## config.mk

```make
export PLATFORM = ihp-sg13g2
export DESIGN_NAME = cla_restoring_divider
export DESIGN_NICKNAME = d
export VERILOG_FILES = /design/src/rtl/cla_restoring_divider_pkg.sv /design/src/rtl/cla_restoring_divider_cla.sv /design/src/rtl/cla_restoring_divider.sv
export SDC_FILE = /design/constraint.sdc
export NUM_CORES = 1
export LEC_CHECK = 0
export BUFFER_PORTS_ARGS = -buffer_cell sg13g2_buf_2
export CAP_MARGIN = 20
export CORE_MARGIN = 20
export CORE_UTILIZATION = 35
export CTS_CLUSTER_DIAMETER = 100
export CTS_CLUSTER_SIZE = 5
export DETAILED_ROUTE_END_ITERATION = 12
export PLACE_DENSITY = 0.53
export SKIP_CTS_REPAIR_TIMING = 1
export SYNTH_ARGS = -nofsm -noshare
export SYNTH_HDL_FRONTEND = slang
export SYNTH_SLANG_ARGS = --single-unit
```

## constraint.sdc

```tcl
create_clock -name clk -period 2.22 [get_ports clk]
set_input_delay 0.222 -clock clk [delete_from_list [all_inputs] [get_ports clk]]
set_output_delay 0.222 -clock clk [all_outputs]
set_load 0.005 [all_outputs]
```

## src/rtl/cla_restoring_divider_pkg.sv

```systemverilog
// Shared encodings for the restoring divider and other adder consumers.
// Holds FSM state encoding and the adder add/subtract select values.
package cla_restoring_divider_pkg;

    typedef enum logic [1:0] {
        ST_IDLE = 2'd0,
        ST_RUN  = 2'd1,
        ST_DONE = 2'd2
    } div_state_e;

    localparam logic ADD = 1'b0;
    localparam logic SUB = 1'b1;

endpackage

```

## src/rtl/cla_restoring_divider_cla.sv

```systemverilog
// Block carry-lookahead adder/subtractor.
// Ports: a_i, b_i operands; add_sub_b_i 0=add 1=sub; sum_o, cout_o.
module carry_look_ahead_adder #(
    parameter int WIDTH       = 32,
    parameter int BLOCK_WIDTH = 4
) (
    input  logic [WIDTH-1:0] a_i,
    input  logic [WIDTH-1:0] b_i,
    input  logic             add_sub_b_i,
    output logic [WIDTH-1:0] sum_o,
    output logic             cout_o
);

    localparam int NBLK = WIDTH / BLOCK_WIDTH;

    always_comb begin
        logic [WIDTH-1:0] bx;
        logic [WIDTH-1:0] p;
        logic [WIDTH-1:0] g;
        logic             c_blk;
        logic             c_bit;
        logic             term;
        logic             g_blk;
        logic             p_blk;
        // Subtract is a + ~b + 1: invert b and feed the select in as carry.
        bx    = b_i ^ {WIDTH{add_sub_b_i}};
        p     = a_i ^ bx;
        g     = a_i & bx;
        sum_o = '0;
        c_blk = add_sub_b_i;
        for (int k = 0; k < NBLK; k++) begin
            // In-block carries in flat sum-of-products form from block cin.
            for (int j = 0; j < BLOCK_WIDTH; j++) begin
                c_bit = c_blk;
                for (int m = 0; m < j; m++) begin
                    c_bit = c_bit & p[k*BLOCK_WIDTH+m];
                end
                for (int m = 0; m < j; m++) begin
                    term = g[k*BLOCK_WIDTH+m];
                    for (int n = m + 1; n < j; n++) begin
                        term = term & p[k*BLOCK_WIDTH+n];
                    end
                    c_bit = c_bit | term;
                end
                sum_o[k*BLOCK_WIDTH+j] = p[k*BLOCK_WIDTH+j] ^ c_bit;
            end
            g_blk = 1'b0;
            p_blk = 1'b1;
            for (int j = 0; j < BLOCK_WIDTH; j++) begin
                g_blk = g[k*BLOCK_WIDTH+j] | (p[k*BLOCK_WIDTH+j] & g_blk);
                p_blk = p_blk & p[k*BLOCK_WIDTH+j];
            end
            c_blk = g_blk | (p_blk & c_blk);
        end
        cout_o = c_blk;
    end

endmodule

```

## src/rtl/cla_restoring_divider.sv

```systemverilog
// Multi-cycle unsigned restoring divider, one CLA trial subtract per clock.
// Ports: clk, rst_n, start/dividend/divisor in; busy, done, quotient, remainder, div_by_zero out.
module cla_restoring_divider
    import cla_restoring_divider_pkg::*;
#(
    parameter int BUS_WIDTH       = 32,
    parameter int CLA_BLOCK_WIDTH = 4
) (
    input  logic                 clk,
    input  logic                 rst_n,
    input  logic                 start,
    input  logic [BUS_WIDTH-1:0] dividend,
    input  logic [BUS_WIDTH-1:0] divisor,
    output logic                 busy,
    output logic                 done,
    output logic [BUS_WIDTH-1:0] quotient,
    output logic [BUS_WIDTH-1:0] remainder,
    output logic                 div_by_zero
);

    localparam int AW = BUS_WIDTH + CLA_BLOCK_WIDTH;
    localparam int CW = $clog2(BUS_WIDTH);

    div_state_e           state_q, state_d;
    logic [BUS_WIDTH-1:0] q_work_q, q_work_d;
    logic [BUS_WIDTH-1:0] d_work_q, d_work_d;
    logic [AW-1:0]        r_work_q, r_work_d;
    logic [CW-1:0]        count_q, count_d;
    logic [BUS_WIDTH-1:0] quot_q, quot_d;
    logic [BUS_WIDTH-1:0] rem_q, rem_d;
    logic                 dbz_q, dbz_d;

    logic [AW-1:0]        shifted;
    logic [AW-1:0]        diff;
    logic                 sub_cout;
    logic                 qbit;
    logic [AW-1:0]        r_next;
    logic [BUS_WIDTH-1:0] q_next;
    logic                 unused_bits;

    assign shifted = AW'({r_work_q[BUS_WIDTH-1:0], q_work_q[BUS_WIDTH-1]});

    carry_look_ahead_adder #(
        .WIDTH       (AW),
        .BLOCK_WIDTH (CLA_BLOCK_WIDTH)
    ) u_trial_sub (
        .a_i         (shifted),
        .b_i         (AW'(d_work_q)),
        .add_sub_b_i (SUB),
        .sum_o       (diff),
        .cout_o      (sub_cout)
    );

    // A clear sign bit means the divisor fit: keep the difference.
    assign qbit   = ~diff[AW-1];
    assign r_next = qbit ? diff : shifted;
    assign q_next = {q_work_q[BUS_WIDTH-2:0], qbit};

    // Only the low half of the remainder is ever shifted back in.
    assign unused_bits = ^{r_work_q[AW-1:BUS_WIDTH], sub_cout};

    always_comb begin
        state_d  = state_q;
        q_work_d = q_work_q;
        d_work_d = d_work_q;
        r_work_d = r_work_q;
        count_d  = count_q;
        quot_d   = quot_q;
        rem_d    = rem_q;
        dbz_d    = dbz_q;
        case (state_q)
            ST_IDLE: begin
                if (start) begin
                    q_work_d = dividend;
                    d_work_d = divisor;
                    r_work_d = '0;
                    count_d  = '0;
                    if (divisor == '0) begin
                        state_d = ST_DONE;
                        quot_d  = '1;
                        rem_d   = dividend;
                        dbz_d   = 1'b1;
                    end else begin
                        state_d = ST_RUN;
                    end
                end
            end
            ST_RUN: begin
                r_work_d = r_next;
                q_work_d = q_next;
                count_d  = count_q + CW'(1);
                if (count_q == CW'(BUS_WIDTH - 1)) begin
                    state_d = ST_DONE;
                    quot_d  = q_next;
                    rem_d   = r_next[BUS_WIDTH-1:0];
                    dbz_d   = 1'b0;
                end
            end
            ST_DONE: begin
                state_d = ST_IDLE;
            end
            default: begin
                state_d = ST_IDLE;
            end
        endcase
    end

    always_ff @(posedge clk or negedge rst_n) begin
        if (!rst_n) begin
            state_q  <= ST_IDLE;
            q_work_q <= '0;
            d_work_q <= '0;
            r_work_q <= '0;
            count_q  <= '0;
            quot_q   <= '0;
            rem_q    <= '0;
            dbz_q    <= 1'b0;
        end else begin
            state_q  <= state_d;
            q_work_q <= q_work_d;
            d_work_q <= d_work_d;
            r_work_q <= r_work_d;
            count_q  <= count_d;
            quot_q   <= quot_d;
            rem_q    <= rem_d;
            dbz_q    <= dbz_d;
        end
    end

    assign busy        = (state_q != ST_IDLE);
    assign done        = (state_q == ST_DONE);
    assign quotient    = quot_q;
    assign remainder   = rem_q;
    assign div_by_zero = dbz_q;

endmodule
```

==> load_flow_metrics.sql, run 1 <==
INSERT INTO impl_metrics (metric_group, metric, value, unit) VALUES
('global_route', 'grt.metal4_usage', '0.000123', ''),
('synth', 'syn-mean-instance-area', '15.3', 'sq um'),
('synth', 'synth_top_cell_area_share', '0.462', ''),
('global_route', 'antenna_violations_before_repair', '0', ''),
('finish', 'layout_common_cells', 'buf_1, dfrbpq_1, buf_2', ''),
('floorplan', 'num_tap_cells', '0', ''),
('power', 'power.total', '17.1', 'mW'),
('cts', 'clk-insertion-delay-late', '0.38', 'ns'),
('floorplan', 'die_y', '266', 'um'),
('critical_path', 'critical_path.reg2reg.startpoint', 'd_work_q[1]', ''),
('critical_path', 'critPathArrivalTime', '2.46', 'ns'),
('floorplan', 'start_util', '0.355', ''),
('global_route', 'grt_util_overall', '0.0809', ''),
('detailed_routing', 'route.antenna.remaining_nets', '0', ''),
('synth', 'synthesis.instances', '1168', ''),
('floorplan', 'floorplan.die_area', '70600', 'sq um'),
('synth', 'post_synth_instance_area', '17800', 'sq um'),
('sta', 'rsz0062_at_grt', 'true', ''),
('global_route', 'grt_pass1_wl', '65.2', 'mm'),
('sta', 'period_needed', '2.20', 'ns'),
('critical_path', 'worstPathMaxFanout', '5', ''),
('global_route', 'metal3_usage', '0.140', ''),
('critical_path', 'worst_setup_path_startpoint', 'd_work_q[1]', ''),
('placed_design', 'post-place-ws', '-0.00423', 'ns'),
('power', 'vdd_drop_max', '0.0126', 'V'),
('cts', 'cts_root_buf', 'buf_8', ''),
('power', 'power_per_cell_area', '801', 'nW/um^2'),
('finish', 'finish.net_count', '1514', ''),
('synth', 'post_synth_main_area_contributors', 'dfrbpq_1, o21ai_1, mux2_1', ''),
('placed_design', 'io_buffers', '133', ''),
('global_route', 'globalRouteOverflowTotal', '0', ''),
('critical_path', 'r2r_setup_slack', '0.02', 'ns'),
('synth', 'synth_top_area_cell', 'dfrbpq_1', ''),
('synth', 'yosysWarningCount', '1', ''),
('critical_path', 'cp-end-kind', 'register', ''),
('sta', 'timing.fmax', '454', 'MHz'),
('min_path', 'timing.hold.worst.class', 'input pin to register', ''),
('critical_path', 'worst_r2r_path_depth', '13', ''),
('cts', 'clock-sinks', '168', ''),
('sta', 'fanout_violations', '1', ''),
('detailed_routing', 'drt_wl_total', '44.3', 'mm'),
('power', 'p_leak', '1920', 'nW'),
('detailed_routing', 'route.detailed.drc', '0', ''),
('job', 'max_cap_viol_count', '0', ''),
('cts', 'cts_buffers', '49', ''),
('placed_design', 'routabilityCongestion', '0.488', ''),
('run_status', 'violated_checks', 'max-fanout violations', ''),
('finish', 'antenna-diode-count', '0', ''),
('placed_design', 'hpwlAfterDp', '35.4', 'mm'),
('detailed_routing', 'drtIter0Drc', '518', ''),
('sta', 'fin_skew', '0.0143', 'ns'),
('synth', 'synth_seq_area_share', '0.462', ''),
('finish', 'layout.cells.most_common', 'buf_1', ''),
('sta', 'count_of_endpoints_failing_hold_in_the_final_timing_report', '0', ''),
('cts', 'cts_tree', 'built', ''),
('critical_path', 'startpoint_class_of_the_critical_path', 'register', ''),
('sta', 'setup_ws', '0.0173', 'ns'),
('critical_path', 'timing.rr.end', 'remainder[13]', ''),
('detailed_routing', 'viasPerCell', '6.22', ''),
('sta', 'finalCritPeriodShare', '0.992', ''),
('synth', 'yosys_register_bits', '168', ''),
('critical_path', 'crit_path_end', 'remainder[13]', ''),
('detailed_routing', 'drt-wirelength-per-cell', '30.5', 'um'),
('run_status', 'status', 'finished, violations left', ''),
('floorplan', 'placement_rows', '59', ''),
('floorplan', 'placeableCoreArea', '50200', 'sq um'),
('sta', 'setup_viol_count_final', '0', ''),
('finish', 'proportion_of_layout_cells_with_a_drive_suffix_above_1', '0.171', ''),
('global_route', 'grt_max_degree', '17', ''),
('finish', 'flow.area_growth_from_synthesis', '19.9', '%'),
('floorplan', 'boundaryPins', '134', '');
## cells in the mapped netlist (5+ instances only)
cell type and n:
a22oi_1 66, or3_1 12, and4_1 5, a21oi_1 62, a21o_1 23, mux2_1 48, nand3_1 35, buf_4 5
buf_8 5, xnor2_1 39, buf_1 92, nand4_1 9, buf_2 10, nor2_1 53, o21ai_1 132, nand3b_1 9
a221oi_1 18, xor2_1 11, dfrbpq_1 168, nand2_1 110, nor3_1 22, inv_1 107, nor4_1 25, nor2b_1 38
and2_1 13, or4_1 5, nand2b_1 23, and3_1 9
## power by group
| group | internal, mW | switching (mW) |
|---|---|---|
| Combinational | 3.25 | 3.91 |
| Sequential | 6.00 | 0.776 |
| Clock | 2.15 | 1.04 |
| Total | 11.4 | 5.72 |
## metal layers
metal	routed length, um	vias to the layer above
Metal5	0	-
Metal4	982	0
Metal3	21200	170
Metal2	22200	4186
Metal1	-	4687
## how the worst min path moves through the flow
stage	to	from	slack [ns]
finish	d_work_q[9]	divisor[9]	0.04
global placement	q_work_q[9]	q_work_q[9]	0.28
CTS	d_work_q[9]	divisor[9]	0.02
global route	d_work_q[6]	divisor[6]	0.004
detailed placement	q_work_q[27]	q_work_q[27]	0.28
floorplan	q_work_q[27]	q_work_q[27]	0.26
## area by class of cell
cell class                      instances  area [sq um]
Clock buffer                           49          1500
Clock inverter                          8          43.5
Fill cell                            3135         28800
Inverter                              107           582
Multi-Input combinational cell        781          8190
Sequential cell                       168          8240
Timing Repair Buffer                  340          2810
## per-stage QoR
step           std cells   util  instance area [sq um]  hold WS, ns  setup TNS (ns)
2_1_floorplan       1168      -                  17800        0.263               0
3_3_place_gp        1369  0.388                  19500        0.275               0
3_5_place_dp        1369  0.388                  19500        0.278        -0.00423
4_1_cts             1426  0.419                  21000       0.0154         -0.0361
5_1_grt             1453  0.426                  21400      0.00418           -1.90
6_report            1453  0.426                  21400       0.0446               0
## flip-flops by register name, indices dropped and copies added (netlist names)
register,cells
state_q,2
r_work_q,32
quotient,32
div_by_zero,1
d_work_q,32
remainder,32
q_work_q,32
count_q,5
## cell families (layout without fill, tap and decap cells)
logic type                after synthesis  in the layout  synth area share
DFF                                   168            168             0.462
buffers and inverters                 219            504            0.0859
muxes                                  48             48            0.0489
AOI/OAI and AO/OA                     304            304             0.172
xor gates and xnor gates               50             50            0.0407
and+or+nand+nor                       379            379             0.191
## critical path, stage by stage, from the launching register on
cell and delay [ns]:
dfrbpq_2 0.19, nor2b_2 0.09, a221oi_1 0.18, and4_1 0.20
o21ai_1 0.11, a221oi_1 0.19, buf_2 0.12, a21o_2 0.12
nand3_1 0.10, buf_4 0.13, a221oi_1 0.18, xnor2_1 0.21
a21oi_1 0.12, a21o_1 0.12
(Power assumes the default switching activity.)
==> run 2: changes to the inputs <==
Settings changed: CELL_PAD_IN_SITES_DETAIL_PLACEMENT set to 1, CELL_PAD_IN_SITES_GLOBAL_PLACEMENT set to 1, CORE_UTILIZATION 35 to 42, PLACE_DENSITY 0.53 to 0.76.
==> load_flow_metrics.sql, run 2 (same netlist as run 1, synthesis figures left out) <==
INSERT INTO impl_metrics (metric_group, metric, value, unit) VALUES
('sta', 'max-slew-margin-rel', '0.838', ''),
('critical_path', 'startpoint_class_of_the_critical_path', 'register', ''),
('cts', 'clk-insertion-delay-late', '0.38', 'ns'),
('cts', 'cts_tree', 'built', ''),
('detailed_routing', 'route.detailed.drc', '0', ''),
('critical_path', 'worstPathMaxFanout', '7', ''),
('floorplan', 'placeableCoreArea', '41200', 'sq um'),
('finish', 'area_used_by_multi_input_combinational_logic', '8250', 'sq um'),
('critical_path', 'timing.rr.end', 'remainder[13]', ''),
('critical_path', 'critPathArrivalTime', '2.55', 'ns'),
('sta', 'worst-slew-pin-transition', '0.406', 'ns'),
('detailed_routing', 'drtIter0Drc', '523', ''),
('global_route', 'grt_pass1_wl', '68.7', 'mm'),
('sta', 'timing.fmax', '438', 'MHz'),
('critical_path', 'crit_required', '2.49', 'ns'),
('placed_design', 'routabilityCongestion', '0.571', ''),
('sta', 'setup_viol_count_final', '8', ''),
('detailed_routing', 'route.antenna.remaining_nets', '0', ''),
('power', 'p_leak', '1190', 'nW'),
('min_path', 'worstHoldPathCells', '2', ''),
('job', 'max_cap_viol_count', '0', ''),
('finish', 'register_area', '8240', 'sq um'),
('cts', 'cts_root_buf', 'buf_8', ''),
('sta', 'setup_ws', '-0.0606', 'ns'),
('sta', 'count_of_endpoints_failing_hold_in_the_final_timing_report', '0', ''),
('run_status', 'violated_checks', 'max-fanout violations, negative setup slack', ''),
('finish', 'fin_util', '0.530', ''),
('critical_path', 'cp-end-kind', 'register', ''),
('detailed_routing', 'viasPerCell', '6.36', ''),
('critical_path', 'critical_path.reg2reg.startpoint', 'r_work_q[0]', ''),
('placed_design', 'post_dp_cell_area', '19600', 'sq um'),
('global_route', 'first_global_vias', '9588', ''),
('sta', 'rsz0062_at_grt', 'true', ''),
('cts', 'cts_buffers', '49', ''),
('floorplan', 'placement_rows', '53', ''),
('min_path', 'timing.hold.worst.class', 'input pin to register', ''),
('global_route', 'antenna_violations_before_repair', '0', ''),
('sta', 'fin_skew', '0.0106', 'ns'),
('critical_path', 'worst_r2r_path_depth', '16', ''),
('cts', 'clock_tree.buffer_depth', '3', ''),
('critical_path', 'critPathKind', 'register to register', ''),
('global_route', 'globalRouteOverflowTotal', '0', ''),
('finish', 'flow.area_growth_from_synthesis', '22.3', '%'),
('finish', 'n_fill_cell', '2848', ''),
('floorplan', 'num_tap_cells', '0', ''),
('sta', 'slew_viol_final', '0', ''),
('placed_design', 'post-place-ws', '-0.0907', 'ns'),
('min_path', 'start_point_of_the_worst_min_delay_path', 'divisor[31]', ''),
('min_path', 'worstHoldEndpoint', 'd_work_q[31]', ''),
('floorplan', 'floorplan.die_area', '60500', 'sq um'),
('sta', 'period_needed', '2.28', 'ns'),
('floorplan', 'start_util', '0.433', ''),
('power', 'power_per_cell_area', '829', 'nW/um^2'),
('floorplan', 'boundaryPins', '134', ''),
('cts', 'cts.htree.levels', '5', ''),
('floorplan', 'fp.dieW', '246', 'um'),
('finish', 'layout_common_cells', 'buf_1, dfrbpq_1, buf_2', ''),
('global_route', 'grt_max_degree', '17', ''),
('power', 'vdd_drop_max', '0.0391', 'V'),
('sta', 'whs', '0.0473', 'ns'),
('finish', 'antenna-diode-count', '0', ''),
('run_status', 'status', 'finished, violations left', ''),
('global_route', 'grt_util_overall', '0.0981', ''),
('detailed_routing', 'drt-wirelength-per-cell', '31.4', 'um'),
('finish', 'layout.cells.most_common', 'buf_1', ''),
('finish', 'finish.net_count', '1547', ''),
('cts', 'clk_transition_reported_paths', '0.03', 'ns'),
('detailed_routing', 'drt_wl_total', '46.7', 'mm'),
('cts', 'clock-sinks', '168', ''),
('sta', 'fanout_violations', '1', ''),
('sta', 'finalCritPeriodShare', '1.03', ''),
('critical_path', 'r2r_setup_slack', '-0.06', 'ns'),
('floorplan', 'die_y', '246', 'um'),
('detailed_routing', 'num_vias', '9452', ''),
('finish', 'proportion_of_layout_cells_with_a_drive_suffix_above_1', '0.178', ''),
('sta', 'setup_tns', '-0.169', 'ns'),
('detailed_routing', 'dr.pass1.iters', '5', ''),
('placed_design', 'io_buffers', '133', ''),
('finish', 'postLayoutCellArea', '21800', 'sq um'),
('placed_design', 'hpwlAfterDp', '36.3', 'mm');
## run 2: changes by cell type in the layout (fill, tap and decap cells not counted), moves of 3 or more
cell    change
buf_8       +7
buf_4       -3
nor4_1      -3
buf_1      +26
nor4_2      +3
## run 2: per-layer routing
metal	wire length, um	GRT usage	up-vias
Metal1	-	-	4753
Metal3	20800	0.159	246
Metal2	24300	0.241	4451
Metal4	1580	0.000933	2
Metal5	6	0	-
## run 2: how the worst max path moves through the flow
stage | start | to | slack [ns] | depth (start not counted)
detailed placement | d_work_q[1] | remainder[13] | -0.09 | 13
floorplan | d_work_q[1] | remainder[13] | 0.11 | 16
global route | d_work_q[1] | remainder[13] | -0.20 | 15
global placement | divisor[13] | remainder[23] | 0.04 | 13
CTS | d_work_q[1] | remainder[1] | -0.10 | 15
finish | r_work_q[0] | remainder[13] | -0.06 | 16
## run 2: final cells by class
class / instances / share of cell area
timing repair buffer: 373 / 0.146
sequential: 168 / 0.378
multi-input combinational: 781 / 0.378
clock inverter: 8 / 0.00200
clock buffer: 49 / 0.0690
inverter: 107 / 0.0267
## run 2: metrics by stage
| stage | power, mW | instances |
|---|---|---|
| 2_1_floorplan | 11.4 | 1168 |
| 3_3_place_gp | 13.6 | 1391 |
| 3_5_place_dp | 13.9 | 1391 |
| 4_1_cts | 17.1 | 1448 |
| 5_1_grt | 19.1 | 1486 |
| 6_report | 18.1 | 1486 |
## run 2: worst max-delay path, cell delays in order, from the launching register on
cell      delay [ns]
dfrbpq_1        0.22
buf_2           0.11
nor2b_1         0.04
o21ai_1         0.12
and4_1          0.21
o21ai_1         0.12
a221oi_1        0.18
buf_2           0.13
a21o_2          0.13
nand3_1         0.10
buf_4           0.15
buf_1           0.09
a221oi_1        0.15
xnor2_1         0.14
buf_2           0.12
a21oi_2         0.06
a21o_1          0.11
## run 2: power by group
group | total [mW] | switching (mW) | internal, mW
clock | 3.19 | 1.04 | 2.15
combinational | 8.08 | 4.34 | 3.73
sequential | 6.81 | 0.806 | 6.00
==> run 3: changes to the inputs <==
Settings changed: SKIP_LAST_GASP set to 1.
==> load_flow_metrics.sql, run 3 (same netlist as run 1, synthesis figures left out) <==
INSERT INTO impl_metrics (metric_group, metric, value, unit) VALUES
('global_route', 'grt_pass1_wl', '68.7', 'mm'),
('detailed_routing', 'num_vias', '9432', ''),
('floorplan', 'start_util', '0.433', ''),
('cts', 'cts_root_buf', 'buf_8', ''),
('finish', 'layout_common_cells', 'buf_1, dfrbpq_1, buf_2', ''),
('global_route', 'grt_util_overall', '0.0981', ''),
('cts', 'cts_tree', 'built', ''),
('floorplan', 'num_tap_cells', '0', ''),
('detailed_routing', 'dr.pass1.iters', '5', ''),
('sta', 'period_needed', '2.29', 'ns'),
('global_route', 'antenna_violations_before_repair', '0', ''),
('power', 'combPwrFrac', '0.446', ''),
('detailed_routing', 'viasPerCell', '6.35', ''),
('finish', 'n_fill_cell', '2851', ''),
('detailed_routing', 'drt_wl_total', '46.7', 'mm'),
('placed_design', 'io_buffers', '133', ''),
('detailed_routing', 'route.detailed.drc', '0', ''),
('finish', 'proportion_of_layout_cells_with_a_drive_suffix_above_1', '0.178', ''),
('cts', 'clk_transition_reported_paths', '0.03', 'ns'),
('sta', 'rsz0062_at_grt', 'true', ''),
('power', 'internal_power', '11.9', 'mW'),
('finish', 'layout.cells.most_common', 'buf_1', ''),
('power', 'vdd_drop_max', '0.0391', 'V'),
('sta', 'fanout_violations', '1', ''),
('floorplan', 'boundaryPins', '134', ''),
('critical_path', 'critPathKind', 'register to register', ''),
('sta', 'worst-slew-pin-transition', '0.407', 'ns'),
('sta', 'slew_viol_final', '0', ''),
('finish', 'finish.net_count', '1547', ''),
('sta', 'setup_ws', '-0.0737', 'ns'),
('sta', 'finalCritPeriodShare', '1.03', ''),
('sta', 'count_of_endpoints_failing_hold_in_the_final_timing_report', '0', ''),
('power', 'power.net_switching', '6.19', 'mW'),
('cts', 'clock_tree.buffer_depth', '3', ''),
('power', 'power.total', '18.0', 'mW'),
('critical_path', 'startpoint_class_of_the_critical_path', 'register', ''),
('finish', 'postLayoutCellArea', '21800', 'sq um'),
('finish', 'fin_util', '0.529', ''),
('finish', 'antenna-diode-count', '0', ''),
('finish', 'area_used_by_multi_input_combinational_logic', '8250', 'sq um'),
('global_route', 'globalRouteOverflowTotal', '0', ''),
('critical_path', 'crit_required', '2.49', 'ns'),
('power', 'p_seq_frac', '0.377', ''),
('critical_path', 'worstPathMaxFanout', '7', ''),
('run_status', 'violated_checks', 'max-fanout violations, negative setup slack', ''),
('detailed_routing', 'drtIter0Drc', '532', ''),
('job', 'max_cap_viol_count', '0', ''),
('critical_path', 'path_cells', 'buf_2, nor2b_1, o21ai_1, and4_1, o21ai_1, a221oi_1, buf_2, a21o_2, nand3_1, buf_4, buf_1, a221oi_1, xnor2_1, buf_2, a21oi_2, a21o_1', ''),
('finish', 'flow.area_growth_from_synthesis', '22.2', '%'),
('critical_path', 'critical_path.slowest_cell', 'dfrbpq_1', ''),
('run_status', 'status', 'finished, violations left', ''),
('placed_design', 'post_dp_cell_area', '19600', 'sq um'),
('floorplan', 'die_y', '246', 'um'),
('critical_path', 'cp-end-kind', 'register', ''),
('finish', 'stdcell_count', '1486', ''),
('finish', 'register_area', '8240', 'sq um'),
('detailed_routing', 'route.antenna.remaining_nets', '0', ''),
('global_route', 'first_global_vias', '9588', ''),
('global_route', 'grt_max_degree', '17', ''),
('floorplan', 'fp.dieW', '246', 'um'),
('cts', 'clock-sinks', '168', ''),
('placed_design', 'hpwlAfterDp', '36.3', 'mm'),
('sta', 'timing.fmax', '436', 'MHz'),
('critical_path', 'critical-path-max-stage-delay', '0.22', 'ns'),
('power', 'p_leak', '1190', 'nW'),
('power', 'power_per_cell_area', '828', 'nW/um^2'),
('critical_path', 'critPathArrivalTime', '2.56', 'ns'),
('cts', 'cts.htree.levels', '5', ''),
('placed_design', 'dp_cells', '1391', ''),
('sta', 'fin_skew', '0.0101', 'ns'),
('sta', 'setup_viol_count_final', '10', ''),
('floorplan', 'placement_rows', '53', ''),
('sta', 'setup_tns', '-0.211', 'ns'),
('placed_design', 'routabilityCongestion', '0.571', ''),
('cts', 'cts_buffers', '49', ''),
('cts', 'clk-insertion-delay-late', '0.38', 'ns'),
('power', 'swShare', '0.343', ''),
('sta', 'max-slew-margin-rel', '0.838', ''),
('power', 'share_clk_of_total_power', '0.177', ''),
('min_path', 'timing.hold.worst.class', 'input pin to register', ''),
('floorplan', 'floorplan.die_area', '60500', 'sq um'),
('critical_path', 'critical_path.most_common_cell', 'buf_2', ''),
('floorplan', 'placeableCoreArea', '41200', 'sq um'),
('detailed_routing', 'drt-wirelength-per-cell', '31.4', 'um');
-- run 3: routing by layer --
metal / GRT usage / up-vias / routed length [um]
Metal1: - / 4750 / -
Metal2: 0.241 / 4435 / 24300
Metal3: 0.159 / 247 / 20800
Metal4: 0.000933 / 0 / 1560
Metal5: 0 / - / 0
-- run 3: final timing paths --
check                              from       endpoint  slack, ns  depth (start not counted)
hold reg to reg            quotient[27]   quotient[27]       0.29                          2
setup / recovery            r_work_q[0]  remainder[13]      -0.07                         16
max in group asynchronous         rst_n   remainder[7]       1.41                          5
setup reg to reg            r_work_q[0]  remainder[13]      -0.07                         16
hold / removal              divisor[31]   d_work_q[31]       0.05                          2
min in group asynchronous         rst_n  remainder[22]       0.13                          2
-- run 3: through the flow --
step | setup WS (ns) | hold slack, ns
after floorplan | 0.114 | 0.263
after global placement | 0.0450 | 0.273
after detailed placement | -0.0907 | 0.278
after CTS | -0.101 | 0.0271
after global routing | -0.197 | 0.0166
final | -0.0737 | 0.0482
-- run 3: power by group through the flow --
stage               Clock [mW]  Combinational (mW)  Sequential, mW
floorplan                    0                5.05            6.36
global placement             0                6.83            6.78
detailed placement           0                7.06            6.82
CTS                       3.21                7.14            6.80
global route              3.36                8.82            6.94
finish                    3.19                8.05            6.80
-- run 3: critical path: cells and delay by family (launching register included) --
| family | cells | cell delay [ns] |
|---|---|---|
| compound gates | 7 | 0.87 |
| buf+inv | 5 | 0.60 |
| simple gates | 3 | 0.36 |
| flops | 1 | 0.22 |
| xor+xnor | 1 | 0.14 |
-- run 3: area by class of cell --
cell class	instances	area share
clock buffers	49	0.0690
clock inverters	8	0.00200
inverters	107	0.0267
multi-input cells	781	0.379
flip-flops and latches	168	0.378
repair buffers	373	0.146
